## src/rtl/ahb_req_arbiter_pkg.sv

```systemverilog
// Shared AHB-Lite encodings, FSM state type and request legality helper
// for the requester-to-AHB arbiter.
package ahb_req_arbiter_pkg;

   localparam logic [1:0] HTRANS_IDLE = 2'b00;
   localparam logic [1:0] HTRANS_BUSY = 2'b01;
   localparam logic [1:0] HTRANS_NSEQ = 2'b10;
   localparam logic [1:0] HTRANS_SEQ  = 2'b11;

   localparam logic [2:0] HSIZE_8  = 3'b000;
   localparam logic [2:0] HSIZE_16 = 3'b001;
   localparam logic [2:0] HSIZE_32 = 3'b010;

   localparam logic [2:0] HBURST_SINGLE   = 3'b000;
   localparam logic [3:0] HPROT_DATA_PRIV = 4'b0011;

   typedef enum logic [1:0] {
      IDLE,
      ADDR,
      DATA,
      LERR
   } ahb_state_t;

   // Sizes wider than a word, or addresses not aligned to the size, never reach the bus.
   function automatic logic req_is_illegal(input logic [2:0] size, input logic [1:0] addr_lo);
      logic bad;
      bad = 1'b0;
      if (size > HSIZE_32)
         bad = 1'b1;
      else if ((size == HSIZE_16) && addr_lo[0])
         bad = 1'b1;
      else if ((size == HSIZE_32) && (addr_lo != 2'b00))
         bad = 1'b1;
      return bad;
   endfunction

endpackage

```

## src/rtl/ahb_req_arbiter_if.sv

```systemverilog
// Requester-side request/response bundle plus the AHB-Lite master pins.
// The master modport is the arbiter's view; slave is the environment's view.
interface ahb_req_arbiter_if #(
   parameter int NUM_REQ = 2,
   parameter int ADDR_W  = 32,
   parameter int DATA_W  = 32
);
   logic [NUM_REQ-1:0]        req_valid_i;
   logic [NUM_REQ-1:0]        req_ready_o;
   logic [NUM_REQ*ADDR_W-1:0] req_addr_i;
   logic [NUM_REQ-1:0]        req_write_i;
   logic [NUM_REQ*3-1:0]      req_size_i;
   logic [NUM_REQ*DATA_W-1:0] req_wdata_i;
   logic [NUM_REQ-1:0]        rsp_valid_o;
   logic [DATA_W-1:0]         rsp_rdata_o;
   logic                      rsp_err_o;

   logic [ADDR_W-1:0]         ahb_haddr_o;
   logic                      ahb_hwrite_o;
   logic [2:0]                ahb_hsize_o;
   logic [2:0]                ahb_hburst_o;
   logic [3:0]                ahb_hprot_o;
   logic [1:0]                ahb_htrans_o;
   logic                      ahb_hmastlock_o;
   logic [DATA_W-1:0]         ahb_hwdata_o;
   logic                      ahb_hready_i;
   logic                      ahb_hresp_i;
   logic [DATA_W-1:0]         ahb_hrdata_i;

   modport master (
      input  req_valid_i, req_addr_i, req_write_i, req_size_i, req_wdata_i,
      output req_ready_o, rsp_valid_o, rsp_rdata_o, rsp_err_o,
      output ahb_haddr_o, ahb_hwrite_o, ahb_hsize_o, ahb_hburst_o, ahb_hprot_o,
      output ahb_htrans_o, ahb_hmastlock_o, ahb_hwdata_o,
      input  ahb_hready_i, ahb_hresp_i, ahb_hrdata_i
   );

   modport slave (
      output req_valid_i, req_addr_i, req_write_i, req_size_i, req_wdata_i,
      input  req_ready_o, rsp_valid_o, rsp_rdata_o, rsp_err_o,
      input  ahb_haddr_o, ahb_hwrite_o, ahb_hsize_o, ahb_hburst_o, ahb_hprot_o,
      input  ahb_htrans_o, ahb_hmastlock_o, ahb_hwdata_o,
      output ahb_hready_i, ahb_hresp_i, ahb_hrdata_i
   );
endinterface

```

## src/rtl/ahb_req_arbiter_rr_arbiter.sv

```systemverilog
// Combinational round-robin pick: first pending request strictly after
// the last grant, wrapping modulo NUM_REQ.
module ahb_req_arbiter_rr_arbiter #(
   parameter int NUM_REQ = 2,
   parameter int IDX_W   = $clog2(NUM_REQ)
) (
   input  logic [NUM_REQ-1:0] i_req,
   input  logic [IDX_W-1:0]   i_last_grant,
   output logic [NUM_REQ-1:0] o_grant,
   output logic [IDX_W-1:0]   o_grant_idx,
   output logic               o_grant_valid
);

   logic [IDX_W-1:0] w_cand;

   always_comb begin
      o_grant       = '0;
      o_grant_idx   = '0;
      o_grant_valid = 1'b0;
      w_cand        = '0;
      for (int k = 1; k <= NUM_REQ; k++) begin
         w_cand = IDX_W'((int'(i_last_grant) + k) % NUM_REQ);
         if (!o_grant_valid && i_req[w_cand]) begin
            o_grant_valid   = 1'b1;
            o_grant_idx     = w_cand;
            o_grant[w_cand] = 1'b1;
         end
      end
   end

endmodule

```

## src/rtl/ahb_req_arbiter.sv

```systemverilog
// Shares one AHB-Lite master port between NUM_REQ requesters, running one
// single transfer at a time and returning data/error to the granted requester.
module ahb_req_arbiter
   import ahb_req_arbiter_pkg::*;
#(
   parameter int NUM_REQ = 2,
   parameter int ADDR_W  = 32,
   parameter int DATA_W  = 32
) (
   input logic               clk,
   input logic               resetn,
   ahb_req_arbiter_if.master bus
);

   localparam int IDX_W = $clog2(NUM_REQ);

   ahb_state_t          r_state;
   logic [IDX_W-1:0]    r_last_grant;
   logic [NUM_REQ-1:0]  r_gnt_onehot;
   logic [DATA_W-1:0]   r_wdata;
   logic [ADDR_W-1:0]   r_haddr;
   logic                r_hwrite;
   logic [2:0]          r_hsize;
   logic [1:0]          r_htrans;
   logic [DATA_W-1:0]   r_hwdata;
   logic [NUM_REQ-1:0]  r_rsp_valid;
   logic [DATA_W-1:0]   r_rsp_rdata;
   logic                r_rsp_err;

   logic [NUM_REQ-1:0]  w_grant;
   logic [IDX_W-1:0]    w_grant_idx;
   logic                w_grant_valid;
   logic [ADDR_W-1:0]   w_addr  [NUM_REQ];
   logic [2:0]          w_size  [NUM_REQ];
   logic [DATA_W-1:0]   w_wdata [NUM_REQ];
   logic [ADDR_W-1:0]   w_sel_addr;
   logic [2:0]          w_sel_size;
   logic [DATA_W-1:0]   w_sel_wdata;
   logic                w_sel_write;
   logic                w_illegal;

   for (genvar gi = 0; gi < NUM_REQ; gi++) begin : g_unpack
      assign w_addr[gi]  = bus.req_addr_i[gi*ADDR_W +: ADDR_W];
      assign w_size[gi]  = bus.req_size_i[gi*3 +: 3];
      assign w_wdata[gi] = bus.req_wdata_i[gi*DATA_W +: DATA_W];
   end

   ahb_req_arbiter_rr_arbiter #(
      .NUM_REQ (NUM_REQ),
      .IDX_W   (IDX_W)
   ) u_rr_arbiter (
      .i_req         (bus.req_valid_i),
      .i_last_grant  (r_last_grant),
      .o_grant       (w_grant),
      .o_grant_idx   (w_grant_idx),
      .o_grant_valid (w_grant_valid)
   );

   assign w_sel_addr  = w_addr[w_grant_idx];
   assign w_sel_size  = w_size[w_grant_idx];
   assign w_sel_wdata = w_wdata[w_grant_idx];
   assign w_sel_write = bus.req_write_i[w_grant_idx];
   assign w_illegal   = req_is_illegal(w_sel_size, w_sel_addr[1:0]);

   // Requests are only ever accepted from IDLE; everywhere else they are ignored.
   assign bus.req_ready_o = (r_state == IDLE) ? w_grant : '0;

   always_ff @(posedge clk or negedge resetn) begin
      if (!resetn) begin
         r_state      <= IDLE;
         r_last_grant <= IDX_W'(NUM_REQ - 1);
         r_gnt_onehot <= '0;
         r_wdata      <= '0;
         r_haddr      <= '0;
         r_hwrite     <= 1'b0;
         r_hsize      <= '0;
         r_htrans     <= HTRANS_IDLE;
         r_hwdata     <= '0;
         r_rsp_valid  <= '0;
         r_rsp_rdata  <= '0;
         r_rsp_err    <= 1'b0;
      end else begin
         r_rsp_valid <= '0;
         case (r_state)
            IDLE: begin
               if (w_grant_valid) begin
                  r_last_grant <= w_grant_idx;
                  r_gnt_onehot <= w_grant;
                  // Illegal requests answer during the LERR cycle without touching the bus.
                  if (w_illegal) begin
                     r_state     <= LERR;
                     r_rsp_valid <= w_grant;
                     r_rsp_err   <= 1'b1;
                     r_rsp_rdata <= '0;
                  end else begin
                     r_state  <= ADDR;
                     r_htrans <= HTRANS_NSEQ;
                     r_haddr  <= w_sel_addr;
                     r_hwrite <= w_sel_write;
                     r_hsize  <= w_sel_size;
                     r_wdata  <= w_sel_wdata;
                  end
               end
            end
            ADDR: begin
               if (bus.ahb_hready_i) begin
                  r_state  <= DATA;
                  r_htrans <= HTRANS_IDLE;
                  if (r_hwrite)
                     r_hwdata <= r_wdata;
               end
            end
            DATA: begin
               if (bus.ahb_hready_i) begin
                  r_state     <= IDLE;
                  r_rsp_valid <= r_gnt_onehot;
                  r_rsp_rdata <= r_hwrite ? '0 : bus.ahb_hrdata_i;
                  r_rsp_err   <= bus.ahb_hresp_i;
               end
            end
            LERR: begin
               r_state <= IDLE;
            end
            default: begin
               r_state <= IDLE;
            end
         endcase
      end
   end

   assign bus.ahb_haddr_o     = r_haddr;
   assign bus.ahb_hwrite_o    = r_hwrite;
   assign bus.ahb_hsize_o     = r_hsize;
   assign bus.ahb_htrans_o    = r_htrans;
   assign bus.ahb_hwdata_o    = r_hwdata;
   assign bus.ahb_hburst_o    = HBURST_SINGLE;
   assign bus.ahb_hprot_o     = HPROT_DATA_PRIV;
   assign bus.ahb_hmastlock_o = 1'b0;
   assign bus.rsp_valid_o     = r_rsp_valid;
   assign bus.rsp_rdata_o     = r_rsp_rdata;
   assign bus.rsp_err_o       = r_rsp_err;

endmodule
```

## src/flat_wrapper.sv

```systemverilog
// flat-port wrapper written by rule: the top's interface ports become plain ports
module ahb_req_arbiter_flat import ahb_req_arbiter_pkg::*;
#(
   parameter int NUM_REQ = 2,
   parameter int ADDR_W  = 32,
   parameter int DATA_W  = 32
)
  (clk, resetn, bus_req_valid_i, bus_req_addr_i, bus_req_write_i, bus_req_size_i, bus_req_wdata_i, bus_req_ready_o, bus_rsp_valid_o, bus_rsp_rdata_o, bus_rsp_err_o, bus_ahb_haddr_o, bus_ahb_hwrite_o, bus_ahb_hsize_o, bus_ahb_hburst_o, bus_ahb_hprot_o, bus_ahb_htrans_o, bus_ahb_hmastlock_o, bus_ahb_hwdata_o, bus_ahb_hready_i, bus_ahb_hresp_i, bus_ahb_hrdata_i);
  ahb_req_arbiter_if #(.NUM_REQ(NUM_REQ), .ADDR_W(ADDR_W), .DATA_W(DATA_W)) bus_i ();
  input logic clk;
  input logic resetn;
  input wire logic [$bits(bus_i.req_valid_i)-1:0] bus_req_valid_i;
  input wire logic [$bits(bus_i.req_addr_i)-1:0] bus_req_addr_i;
  input wire logic [$bits(bus_i.req_write_i)-1:0] bus_req_write_i;
  input wire logic [$bits(bus_i.req_size_i)-1:0] bus_req_size_i;
  input wire logic [$bits(bus_i.req_wdata_i)-1:0] bus_req_wdata_i;
  output wire logic [$bits(bus_i.req_ready_o)-1:0] bus_req_ready_o;
  output wire logic [$bits(bus_i.rsp_valid_o)-1:0] bus_rsp_valid_o;
  output wire logic [$bits(bus_i.rsp_rdata_o)-1:0] bus_rsp_rdata_o;
  output wire logic [$bits(bus_i.rsp_err_o)-1:0] bus_rsp_err_o;
  output wire logic [$bits(bus_i.ahb_haddr_o)-1:0] bus_ahb_haddr_o;
  output wire logic [$bits(bus_i.ahb_hwrite_o)-1:0] bus_ahb_hwrite_o;
  output wire logic [$bits(bus_i.ahb_hsize_o)-1:0] bus_ahb_hsize_o;
  output wire logic [$bits(bus_i.ahb_hburst_o)-1:0] bus_ahb_hburst_o;
  output wire logic [$bits(bus_i.ahb_hprot_o)-1:0] bus_ahb_hprot_o;
  output wire logic [$bits(bus_i.ahb_htrans_o)-1:0] bus_ahb_htrans_o;
  output wire logic [$bits(bus_i.ahb_hmastlock_o)-1:0] bus_ahb_hmastlock_o;
  output wire logic [$bits(bus_i.ahb_hwdata_o)-1:0] bus_ahb_hwdata_o;
  input wire logic [$bits(bus_i.ahb_hready_i)-1:0] bus_ahb_hready_i;
  input wire logic [$bits(bus_i.ahb_hresp_i)-1:0] bus_ahb_hresp_i;
  input wire logic [$bits(bus_i.ahb_hrdata_i)-1:0] bus_ahb_hrdata_i;
  assign bus_i.req_valid_i = bus_req_valid_i;
  assign bus_i.req_addr_i = bus_req_addr_i;
  assign bus_i.req_write_i = bus_req_write_i;
  assign bus_i.req_size_i = bus_req_size_i;
  assign bus_i.req_wdata_i = bus_req_wdata_i;
  assign bus_req_ready_o = bus_i.req_ready_o;
  assign bus_rsp_valid_o = bus_i.rsp_valid_o;
  assign bus_rsp_rdata_o = bus_i.rsp_rdata_o;
  assign bus_rsp_err_o = bus_i.rsp_err_o;
  assign bus_ahb_haddr_o = bus_i.ahb_haddr_o;
  assign bus_ahb_hwrite_o = bus_i.ahb_hwrite_o;
  assign bus_ahb_hsize_o = bus_i.ahb_hsize_o;
  assign bus_ahb_hburst_o = bus_i.ahb_hburst_o;
  assign bus_ahb_hprot_o = bus_i.ahb_hprot_o;
  assign bus_ahb_htrans_o = bus_i.ahb_htrans_o;
  assign bus_ahb_hmastlock_o = bus_i.ahb_hmastlock_o;
  assign bus_ahb_hwdata_o = bus_i.ahb_hwdata_o;
  assign bus_i.ahb_hready_i = bus_ahb_hready_i;
  assign bus_i.ahb_hresp_i = bus_ahb_hresp_i;
  assign bus_i.ahb_hrdata_i = bus_ahb_hrdata_i;
  ahb_req_arbiter #(.NUM_REQ(NUM_REQ), .ADDR_W(ADDR_W), .DATA_W(DATA_W)) u_core (.clk(clk), .resetn(resetn), .bus(bus_i));
endmodule
```

## config.mk

```make
export PLATFORM = asap7
export DESIGN_NAME = ahb_req_arbiter_flat
export DESIGN_NICKNAME = d
export VERILOG_FILES = /design/src/rtl/ahb_req_arbiter_pkg.sv /design/src/rtl/ahb_req_arbiter_if.sv /design/src/rtl/ahb_req_arbiter_rr_arbiter.sv /design/src/rtl/ahb_req_arbiter.sv /design/src/flat_wrapper.sv
export SDC_FILE = /design/constraint.sdc
export NUM_CORES = 1
export LEC_CHECK = 0
export ABC_AREA = 1
export BUFFER_PORTS_ARGS = -buffer_cell BUFx2_ASAP7_75t_R
export CAP_MARGIN = 20
export CORE_MARGIN = 1
export CORE_UTILIZATION = 58
export CORNER = WC
export CTS_BUF_LIST = BUFx4_ASAP7_75t_R
export DETAILED_ROUTE_END_ITERATION = 6
export PLACE_DENSITY = 0.89
export SYNTH_ARGS = -nofsm -noshare
export SYNTH_HDL_FRONTEND = slang
export SYNTH_SLANG_ARGS = --single-unit
```

## constraint.sdc

```tcl
# times in ps, capacitances in fF
create_clock -name clk -period 710 [get_ports clk]
set_input_delay 71 -clock clk [delete_from_list [all_inputs] [get_ports clk]]
set_output_delay 71 -clock clk [all_outputs]
set_load 1 [all_outputs]
```

==> flow_summary.ini, run 1 <==
[status]
status = finished, final reports clean

[power]
clockPowerShare_pct = 11.8
leakagePower_nw = 1379
cellInternalPower_mw = 0.5509
powerDensity_nw_per_um2 = 6276
p_comb_share_pct = 50.5
seqPwrFrac_pct = 37.6
max-vdd-ir-drop_uv = 3218
p_switching_mw = 0.3822
swShare_pct = 40.90

[synth]
synthesis.instances = 850
synth_area_leaders = DFFASRHQNx1, OAI21x1, NAND2x1
synthesis.area_um2 = 115.5
syn_area_per_cell_um2 = 0.1359
yosysSeqAreaShare_pct = 46.26
yosysWarningCount = 1
ys_seq_elements = 141
synth.largest_area_cell = DFFASRHQNx1
synth_top_cell_area_share_pct = 46.26
yosysUniqueCellTypes = 22

[drt]
ant_nets = 0
vias = 9218
avgRoutedWirePerCell_um = 1.871
drc = 0
via_per_inst = 6.473
first_pass_iters = 4
drtIter0Drc = 175
routed_wl_mm = 2.664

[worst_setup_path]
cp.arrival_ps = 576
r2r_slack_ps = 138
reg2reg_depth = 8
crit_chain = OAI21x1 -> BUFx5 -> NOR2x1 -> BUFx2
critPathCaptureType = output pin
crit_type = flop to output pin
required_ps = 639
rr_endpoint = u_core.bus.rsp_valid_o[0]$_DFF_PN0_
r2r_start = u_core.r_last_grant$_DFFE_PN1P_
crit_slowest_cell = BUFx5
cp-start-kind = flop
path_max_fanout = 64
slowest_delay_ps = 140

[clock_tree]
cts_setup_buffers = 0
cts-htree-levels = 4
ctsResizeCount = 0
cts_made_buffers = 17
cts_hold_buf = 64
cts_sinks = 141
cts_root_buf = BUFx4
path_clk_slew_ps = 37
clk_path_buf_depth = 2
clk_latency_ps = 108
cts_tree = built

[place]
placedCellCount = 1326
place_area_um2 = 141.1
gp_congestion = 0.5725
hpwl_mm = 1.967
port-buffer-count = 279

[finish]
n_antenna_cell = 0
area_growth_pct = 28.89
layout_commonest_cell = BUFx2
nets = 1483
fin_util_pct = 77.02
drive_gt1_share_pct = 30.79
fillers = 965
layout_common_cells = BUFx2, OAI21x1, TIEHIx1
regArea_um2 = 53.45
instances_no_fill = 1424
multi_input_comb_area_um2 = 50.43
fin_area_um2 = 148.9

[grt]
gr-total-overflow = 0
globalRoutem3Util_pct = 25.36
grt_start_max_net_pins = 80
grtUsageTotal_pct = 12.59
grt_busiest_layer = M2
grt_util_m2_pct = 25.57
grt_pass1_wl_mm = 4.258
grtUsagem4_pct = 5.445
grt_pass1_vias = 8918

[min_path]
hp-start = bus_req_size_i[4]
hp-class = input pin to flop
hold_path_depth = 3
min_to = u_core.bus.ahb_hsize_o[1]$_DFFE_PN0P_

[timing]
rsz0062_at_grt = false
setup_tns_ps = 0
post-route-period-util_pct = 91.12
timing.final.hold_violations = 0
fmax_ghz = 1.546
fin_crit_ps = 647.0
setup_viol = 0
tightest_slew_ps = 235.2
maxSlewHeadroom_pct = 26.50
finalMaxSlewViolations = 0
clock_skew_ps = 7.426

[die]
core-area_um2 = 193.3
die_h_um = 16.11
initial_core_util_pct = 59.76
die_area_um2 = 259.6
row_count = 51
ios = 289
fp.dieW_um = 16.11

[run]
maxCapViolCount = 0
final cells by class:
type                       count  share of cell area (%)
sequential                   141                   35.90
multi-input combinational    511                   33.87
timing repair buffer         364                   18.21
tie                          150                   4.406
inverter                     124                   3.642
tap                          102                   1.997
clock buffer                  17                   1.165
clock inverter                15                  0.8127
metrics by stage:
stage	setup WS [ps]	hold slack (ps)	power [mW]
final	63.02	11.65	0.9345
after global routing	32.19	3.157	0.9711
after CTS	58.84	1.375	0.9356
after detailed placement	136.8	84.08	0.8235
after global placement	149.3	83.37	0.8149
after floorplan	235.2	28.16	0.7038
synth_stat cells, drive strengths merged:
cell       count
AND2           3
AND3          33
AO21          69
AO22           2
AOI21          5
BUF           72
DFFASRHQN    141
INV          124
NAND2        115
NAND3          1
NOR2          38
NOR3           1
OA21           4
OA211          1
OAI21        174
OR3           64
OR4            1
TIEHI          1
TIELO          1
power by group through the flow:
stage | sequential [mW] | combinational (mW) | clock (mW)
floorplan | 0.352 | 0.352 | 0
global placement | 0.355 | 0.460 | 0
detailed placement | 0.357 | 0.466 | 0
CTS | 0.352 | 0.473 | 0.111
global route | 0.356 | 0.499 | 0.116
finish | 0.352 | 0.472 | 0.111
registers in the layout, indices dropped and copies added, names as in the netlist:
register and flops:
u_core.bus.ahb_haddr_o 32, u_core.bus.rsp_err_o 1, u_core.r_gnt_onehot 2, u_core.r_state 2, u_core.bus.ahb_hwdata_o 32, u_core.bus.ahb_hsize_o 3
u_core.bus.ahb_hwrite_o 1, u_core.bus.rsp_rdata_o 32, u_core.bus.ahb_htrans_o 1, u_core.bus.rsp_valid_o 2, u_core.r_last_grant 1, u_core.r_wdata 32
routing by layer:
metal  wire length [µm]  vias to the layer above
M7                    0                        -
M6                    0                        0
M5                  186                        0
M4                  387                      182
M3                 1321                      742
M2                  768                     4804
M1                    -                     3490
how the worst max path moves through the flow:
stage | start | endpoint | slack [ps] | cells after the start
3_5_place_dp | bus_req_valid_i[0] | u_core.bus.ahb_haddr_o[12]$_DFFE_PN0P_ | 137 | 11
2_1_floorplan | u_core.r_state[0]$_DFFE_PN0P_ | u_core.bus.rsp_err_o$_DFFE_PN0P_ | 235 | 8
4_1_cts | u_core.r_last_grant$_DFFE_PN1P_ | bus_req_ready_o[1] | 59 | 4
3_3_place_gp | bus_req_valid_i[0] | u_core.bus.ahb_haddr_o[17]$_DFFE_PN0P_ | 149 | 11
6_report | u_core.r_last_grant$_DFFE_PN1P_ | bus_req_ready_o[1] | 63 | 4
5_1_grt | u_core.r_last_grant$_DFFE_PN1P_ | bus_req_ready_o[1] | 32 | 4
logic make-up (layout without fill, tap and decap cells):
logic type	Yosys count	after routing	synth area share [%]
AO/OA/AOI/OAI	255	255	23.98
buffers and inverters	196	520	10.01
flip-flops	141	141	46.26
other	2	150	0.07572
AND/OR/NAND/NOR	256	256	19.67
critical path: cells and delay by family, from the launching register on:
family / cells / cell delay, ps
AO/OA/AOI/OAI: 1 / 85
AND/OR/NAND/NOR: 1 / 74
buffers and inverters: 2 / 190
flip-flops: 1 / 110
Power figures use the tool's default switching activity.
==> run 2: changes to the inputs <==
==> constraint.sdc (replaced) <==
# times in ps, capacitances in fF
create_clock -name clk -period 710 [get_ports clk]
set_input_delay 213 -clock clk [delete_from_list [all_inputs] [get_ports clk]]
set_output_delay 213 -clock clk [all_outputs]
set_load 1 [all_outputs]
==> flow_summary.ini, run 2 (same netlist as run 1, synthesis figures left out) <==
[worst_setup_path]
cp.arrival_ps = 431
r2r_start = u_core.r_last_grant$_DFFE_PN1P_
crit_type = input pin to output pin
path_max_fanout = 10
reg2reg_depth = 10
critPathCaptureType = output pin
r2r_slack_ps = 140
rr_endpoint = u_core.bus.rsp_rdata_o[7]$_DFFE_PN0P_
cp-start-kind = input pin
required_ps = 497

[finish]
drive_gt1_share_pct = 27.50
fin_area_um2 = 144.9
area_growth_pct = 25.44
nets = 1424
fillers = 1047
regArea_um2 = 53.45
layout_commonest_cell = BUFx2
n_antenna_cell = 0
layout_common_cells = BUFx2, OAI21x1, TIEHIx1
multi_input_comb_area_um2 = 50.43
fin_util_pct = 74.96

[grt]
grt_start_max_net_pins = 73
grtUsageTotal_pct = 11.75
grt_pass1_wl_mm = 4.017
grt_pass1_vias = 8407
gr-total-overflow = 0

[place]
place_area_um2 = 141.7
port-buffer-count = 279
gp_congestion = 0.5790
hpwl_mm = 1.974

[timing]
maxSlewHeadroom_pct = 29.33
finalMaxSlewViolations = 0
tightest_slew_ps = 226.1
setup_viol = 0
post-route-period-util_pct = 90.72
setup_tns_ps = 0
fin_crit_ps = 644.1
clock_skew_ps = 7.437
fmax_ghz = 1.553
timing.final.hold_violations = 0
rsz0062_at_grt = false

[die]
row_count = 51
ios = 289
core-area_um2 = 193.3
fp.dieW_um = 16.11
die_h_um = 16.11
initial_core_util_pct = 59.76
die_area_um2 = 259.6

[clock_tree]
cts_tree = built
ctsResizeCount = 0
cts_sinks = 141
clk_path_buf_depth = 2
cts_root_buf = BUFx4
cts_hold_buf = 0
clk_latency_ps = 109
cts-htree-levels = 4
cts_made_buffers = 17
path_clk_slew_ps = 35
cts_setup_buffers = 0

[power]
p_switching_mw = 0.3795
cellInternalPower_mw = 0.5501
powerDensity_nw_per_um2 = 6423
swShare_pct = 40.77
leakagePower_nw = 1330
seqPwrFrac_pct = 38.0
total_power_mw = 0.9309
p_comb_share_pct = 49.9
max-vdd-ir-drop_uv = 3069
clockPowerShare_pct = 12.1

[drt]
drc = 0
drtIter0Drc = 239
first_pass_iters = 4
avgRoutedWirePerCell_um = 1.826
ant_nets = 0
routed_wl_mm = 2.490
vias = 8840
via_per_inst = 6.481

[status]
status = finished, final reports clean

[run]
maxCapViolCount = 0

[min_path]
min_to = u_core.bus.ahb_htrans_o[1]$_DFFE_PN0P_
hp-start = u_core.bus.ahb_htrans_o[1]$_DFFE_PN0P_
hp-class = flop to flop
hold_path_depth = 1
## run 2: changes by cell type in the layout (fill, tap and decap cells not counted), sizes merged
cell     before  now
BUF         381  323
INV         139  136
CKINVDC       0    1
## run 2: metrics by stage
step | cells | hold WS [ps] | setup slack, ps
2_1_floorplan | 998 | 79.63 | 125.1
3_3_place_gp | 1333 | 82.01 | 15.87
3_5_place_dp | 1333 | 83.08 | 9.741
4_1_cts | 1364 | 82.41 | 66.49
5_1_grt | 1364 | 85.18 | 55.86
6_report | 1364 | 82.25 | 65.92
## run 2: critical path, stage by stage
cell	delay [ps]
BUFx2	27
INVx1	16
OAI21x1	69
NOR2x1	60
BUFx2	45
## run 2: worst max path at each step
stage | cells after the start | endpoint | start | slack [ps]
floorplan | 11 | u_core.bus.rsp_err_o$_DFFE_PN0P_ | bus_req_valid_i[0] | 125
global placement | 12 | u_core.bus.rsp_rdata_o[7]$_DFFE_PN0P_ | bus_req_valid_i[0] | 16
detailed placement | 12 | u_core.bus.rsp_rdata_o[24]$_DFFE_PN0P_ | bus_req_valid_i[0] | 10
CTS | 5 | bus_req_ready_o[1] | bus_req_valid_i[0] | 66
global route | 5 | bus_req_ready_o[1] | bus_req_valid_i[0] | 56
finish | 5 | bus_req_ready_o[1] | bus_req_valid_i[0] | 66
## run 2: layout make-up
class,count,area share [%]
flip-flops and latches,141,36.88
multi-input cells,511,34.80
well taps,102,2.052
repair buffers,305,15.80
tie cells,150,4.527
inverters,124,3.742
clock buffers,18,1.268
clock inverters,13,0.9256
## run 2: per-layer routing
layer  GRT usage, %  wire [µm]
M2            24.63        763
M3            22.98       1207
M4            5.025        338
M5            5.510        180
M6                0          0
M7                0          0
## run 2: power groups by stage
stage | logic (mW) | registers, mW | clock network, mW
2_1_floorplan | 0.352 | 0.352 | 0
3_3_place_gp | 0.459 | 0.357 | 0
3_5_place_dp | 0.466 | 0.360 | 0
4_1_cts | 0.467 | 0.354 | 0.114
5_1_grt | 0.490 | 0.359 | 0.120
6_report | 0.464 | 0.354 | 0.113
==> run 3: changes to the inputs <==
ABC_AREA = unset   (was 1)
CORE_UTILIZATION = 57   (was 58)
==> flow_summary.ini, run 3 <==
[drt]
ant_nets = 0
routed_wl_mm = 2.290
drc = 0
first_pass_iters = 4
avgRoutedWirePerCell_um = 1.797
drtIter0Drc = 206
via_per_inst = 6.352
vias = 8093

[worst_setup_path]
crit_chain = NAND2x1 -> AOI211x1 -> BUFx2
crit_type = flop to output pin
cp.arrival_ps = 438
critPathCaptureType = output pin
crit_slowest_cell = DFFASRHQNx1
slowest_delay_ps = 131
required_ps = 497
cp-start-kind = flop
path_max_fanout = 7

[timing]
setup_viol = 0
whs_ps = 82.01
clock_skew_ps = 7.803
fmax_ghz = 1.536
rsz0062_at_grt = false
post-route-period-util_pct = 91.68
setup_tns_ps = 0
finalMaxSlewViolations = 0
fin_crit_ps = 650.9
timing.final.hold_violations = 0
tightest_slew_ps = 299.6
maxSlewHeadroom_pct = 6.389

[clock_tree]
cts_root_buf = BUFx4
ctsResizeCount = 0
cts_sinks = 141
clk_path_buf_depth = 2
cts-htree-levels = 4
cts_hold_buf = 0
clk_latency_ps = 108
path_clk_slew_ps = 36
cts_setup_buffers = 0
cts_tree = built
cts_made_buffers = 17

[synth]
yosysSeqAreaShare_pct = 49.37
yosysWarningCount = 1
yosysUniqueCellTypes = 27
syn_area_per_cell_um2 = 0.1362
synth_area_leaders = DFFASRHQNx1, OA21x2, AO21x1
synth_top_cell_area_share_pct = 49.37
synth.largest_area_cell = DFFASRHQNx1
async_flop_share_pct = 100.0
synthesis.instances = 795
synthFlopType = DFFASRHQNx1
synth_commonest_cells = DFFASRHQNx1, INVx1, OA21x2
ys_seq_elements = 141
synthesis.area_um2 = 108.3

[finish]
layout_commonest_cell = BUFx2
fillers = 987
area_growth_pct = 23.50
n_antenna_cell = 0
layout_common_cells = BUFx2, TIEHIx1, INVx1, DFFASRHQNx1, OA21x2
drive_gt1_share_pct = 43.61
nets = 1335

[place]
hpwl_mm = 1.769
port-buffer-count = 279
gp_congestion = 0.5799

[run]
maxCapViolCount = 0

[grt]
grt_start_max_net_pins = 87
grtUsageTotal_pct = 11.29
gr-total-overflow = 0
grt_pass1_wl_mm = 3.649
grt_pass1_vias = 7533

[die]
row_count = 50
initial_core_util_pct = 58.46
die_h_um = 15.78
die_area_um2 = 249.0
ios = 289
core-area_um2 = 185.2
fp.dieW_um = 15.78

[power]
leakagePower_nw = 1273
powerDensity_nw_per_um2 = 6546
max-vdd-ir-drop_uv = 2210

[min_path]
hp-class = flop to flop

[status]
status = finished, final reports clean
[run 3: cell types whose count changed after synthesis, sizes merged, moves of 25 or more]
cell,delta
BUF,+25
AO32,+33
NAND2,-80
OAI21,-171
NOR2,-31
OA21,+100
AND3,-31
AND2,+67
[run 3: cell type report]
type                       count  area [µm²]  share of cell area, %
sequential                   141       53.45                  39.98
multi-input combinational    413       39.48                  29.53
timing repair buffer         296       21.97                  16.43
tie                          150       6.561                  4.907
inverter                     142       6.226                  4.656
tap                          100       2.916                  2.181
clock buffer                  19       1.939                  1.450
clock inverter                13       1.152                 0.8615
[run 3: kinds of logic (layout without fill, tap and decap cells)]
| kind of cell | Yosys count | in the layout | synth area share (%) |
|---|---|---|---|
| other cells | 2 | 150 | 0.08081 |
| buf+inv | 239 | 470 | 14.07 |
| compound gates | 228 | 228 | 21.39 |
| flops | 141 | 141 | 49.37 |
| simple gates | 185 | 185 | 15.08 |
[run 3: final timing paths]
path                                                          from                                      to  slack, ps  cells past startpoint
worst min register to register  u_core.r_gnt_onehot[0]$_DFFE_PN0P_      u_core.r_gnt_onehot[0]$_DFFE_PN0P_         82                      1
worst max register to register     u_core.r_last_grant$_DFFE_PN1P_   u_core.bus.ahb_haddr_o[0]$_DFFE_PN0P_        132                      6
worst max-delay path                 u_core.r_state[0]$_DFFE_PN0P_                      bus_req_ready_o[0]         59                      3
min in group asynchronous                                   resetn  u_core.bus.rsp_rdata_o[14]$_DFFE_PN0P_         99                      1
max in group asynchronous                                   resetn  u_core.bus.ahb_haddr_o[28]$_DFFE_PN0P_        389                      2
worst min-delay path            u_core.r_gnt_onehot[0]$_DFFE_PN0P_      u_core.r_gnt_onehot[0]$_DFFE_PN0P_         82                      1
[run 3: per-layer routing]
metal	GRT usage, %	up-vias	wire (µm)
M3	20.46	683	1007
M2	24.77	4147	717
M5	4.147	0	140
M7	0	-	0
M6	0	0	0
M4	7.012	149	424
M1	-	3114	-
[run 3: where the power goes]
group	switching (mW)	total [mW]	internal, mW	leakage (nW)
Clock	0.0686	0.114	0.0449	50.1
Sequential	0.0395	0.362	0.322	345
Combinational	0.192	0.399	0.206	878
[run 3: metrics by stage]
step	area (µm²)	power (mW)	instances	setup slack, ps	util, %
after floorplan	114.7	0.6894	943	141.5	-
after global placement	130.6	0.7613	1242	35.39	70.54
after detailed placement	130.6	0.7678	1242	28.68	70.54
after CTS	133.7	0.8787	1274	59.11	72.20
after global routing	133.7	0.9114	1274	38.11	72.20
final	133.7	0.8752	1274	59.06	72.20
[run 3: worst max-delay path, delay by kind of cell (launching register included)]
kind                   cells  cell delay (ps)
flip-flops                 1              131
buffers and inverters      1               52
AND/OR/NAND/NOR            1               85
AO/OA/AOI/OAI              1               60
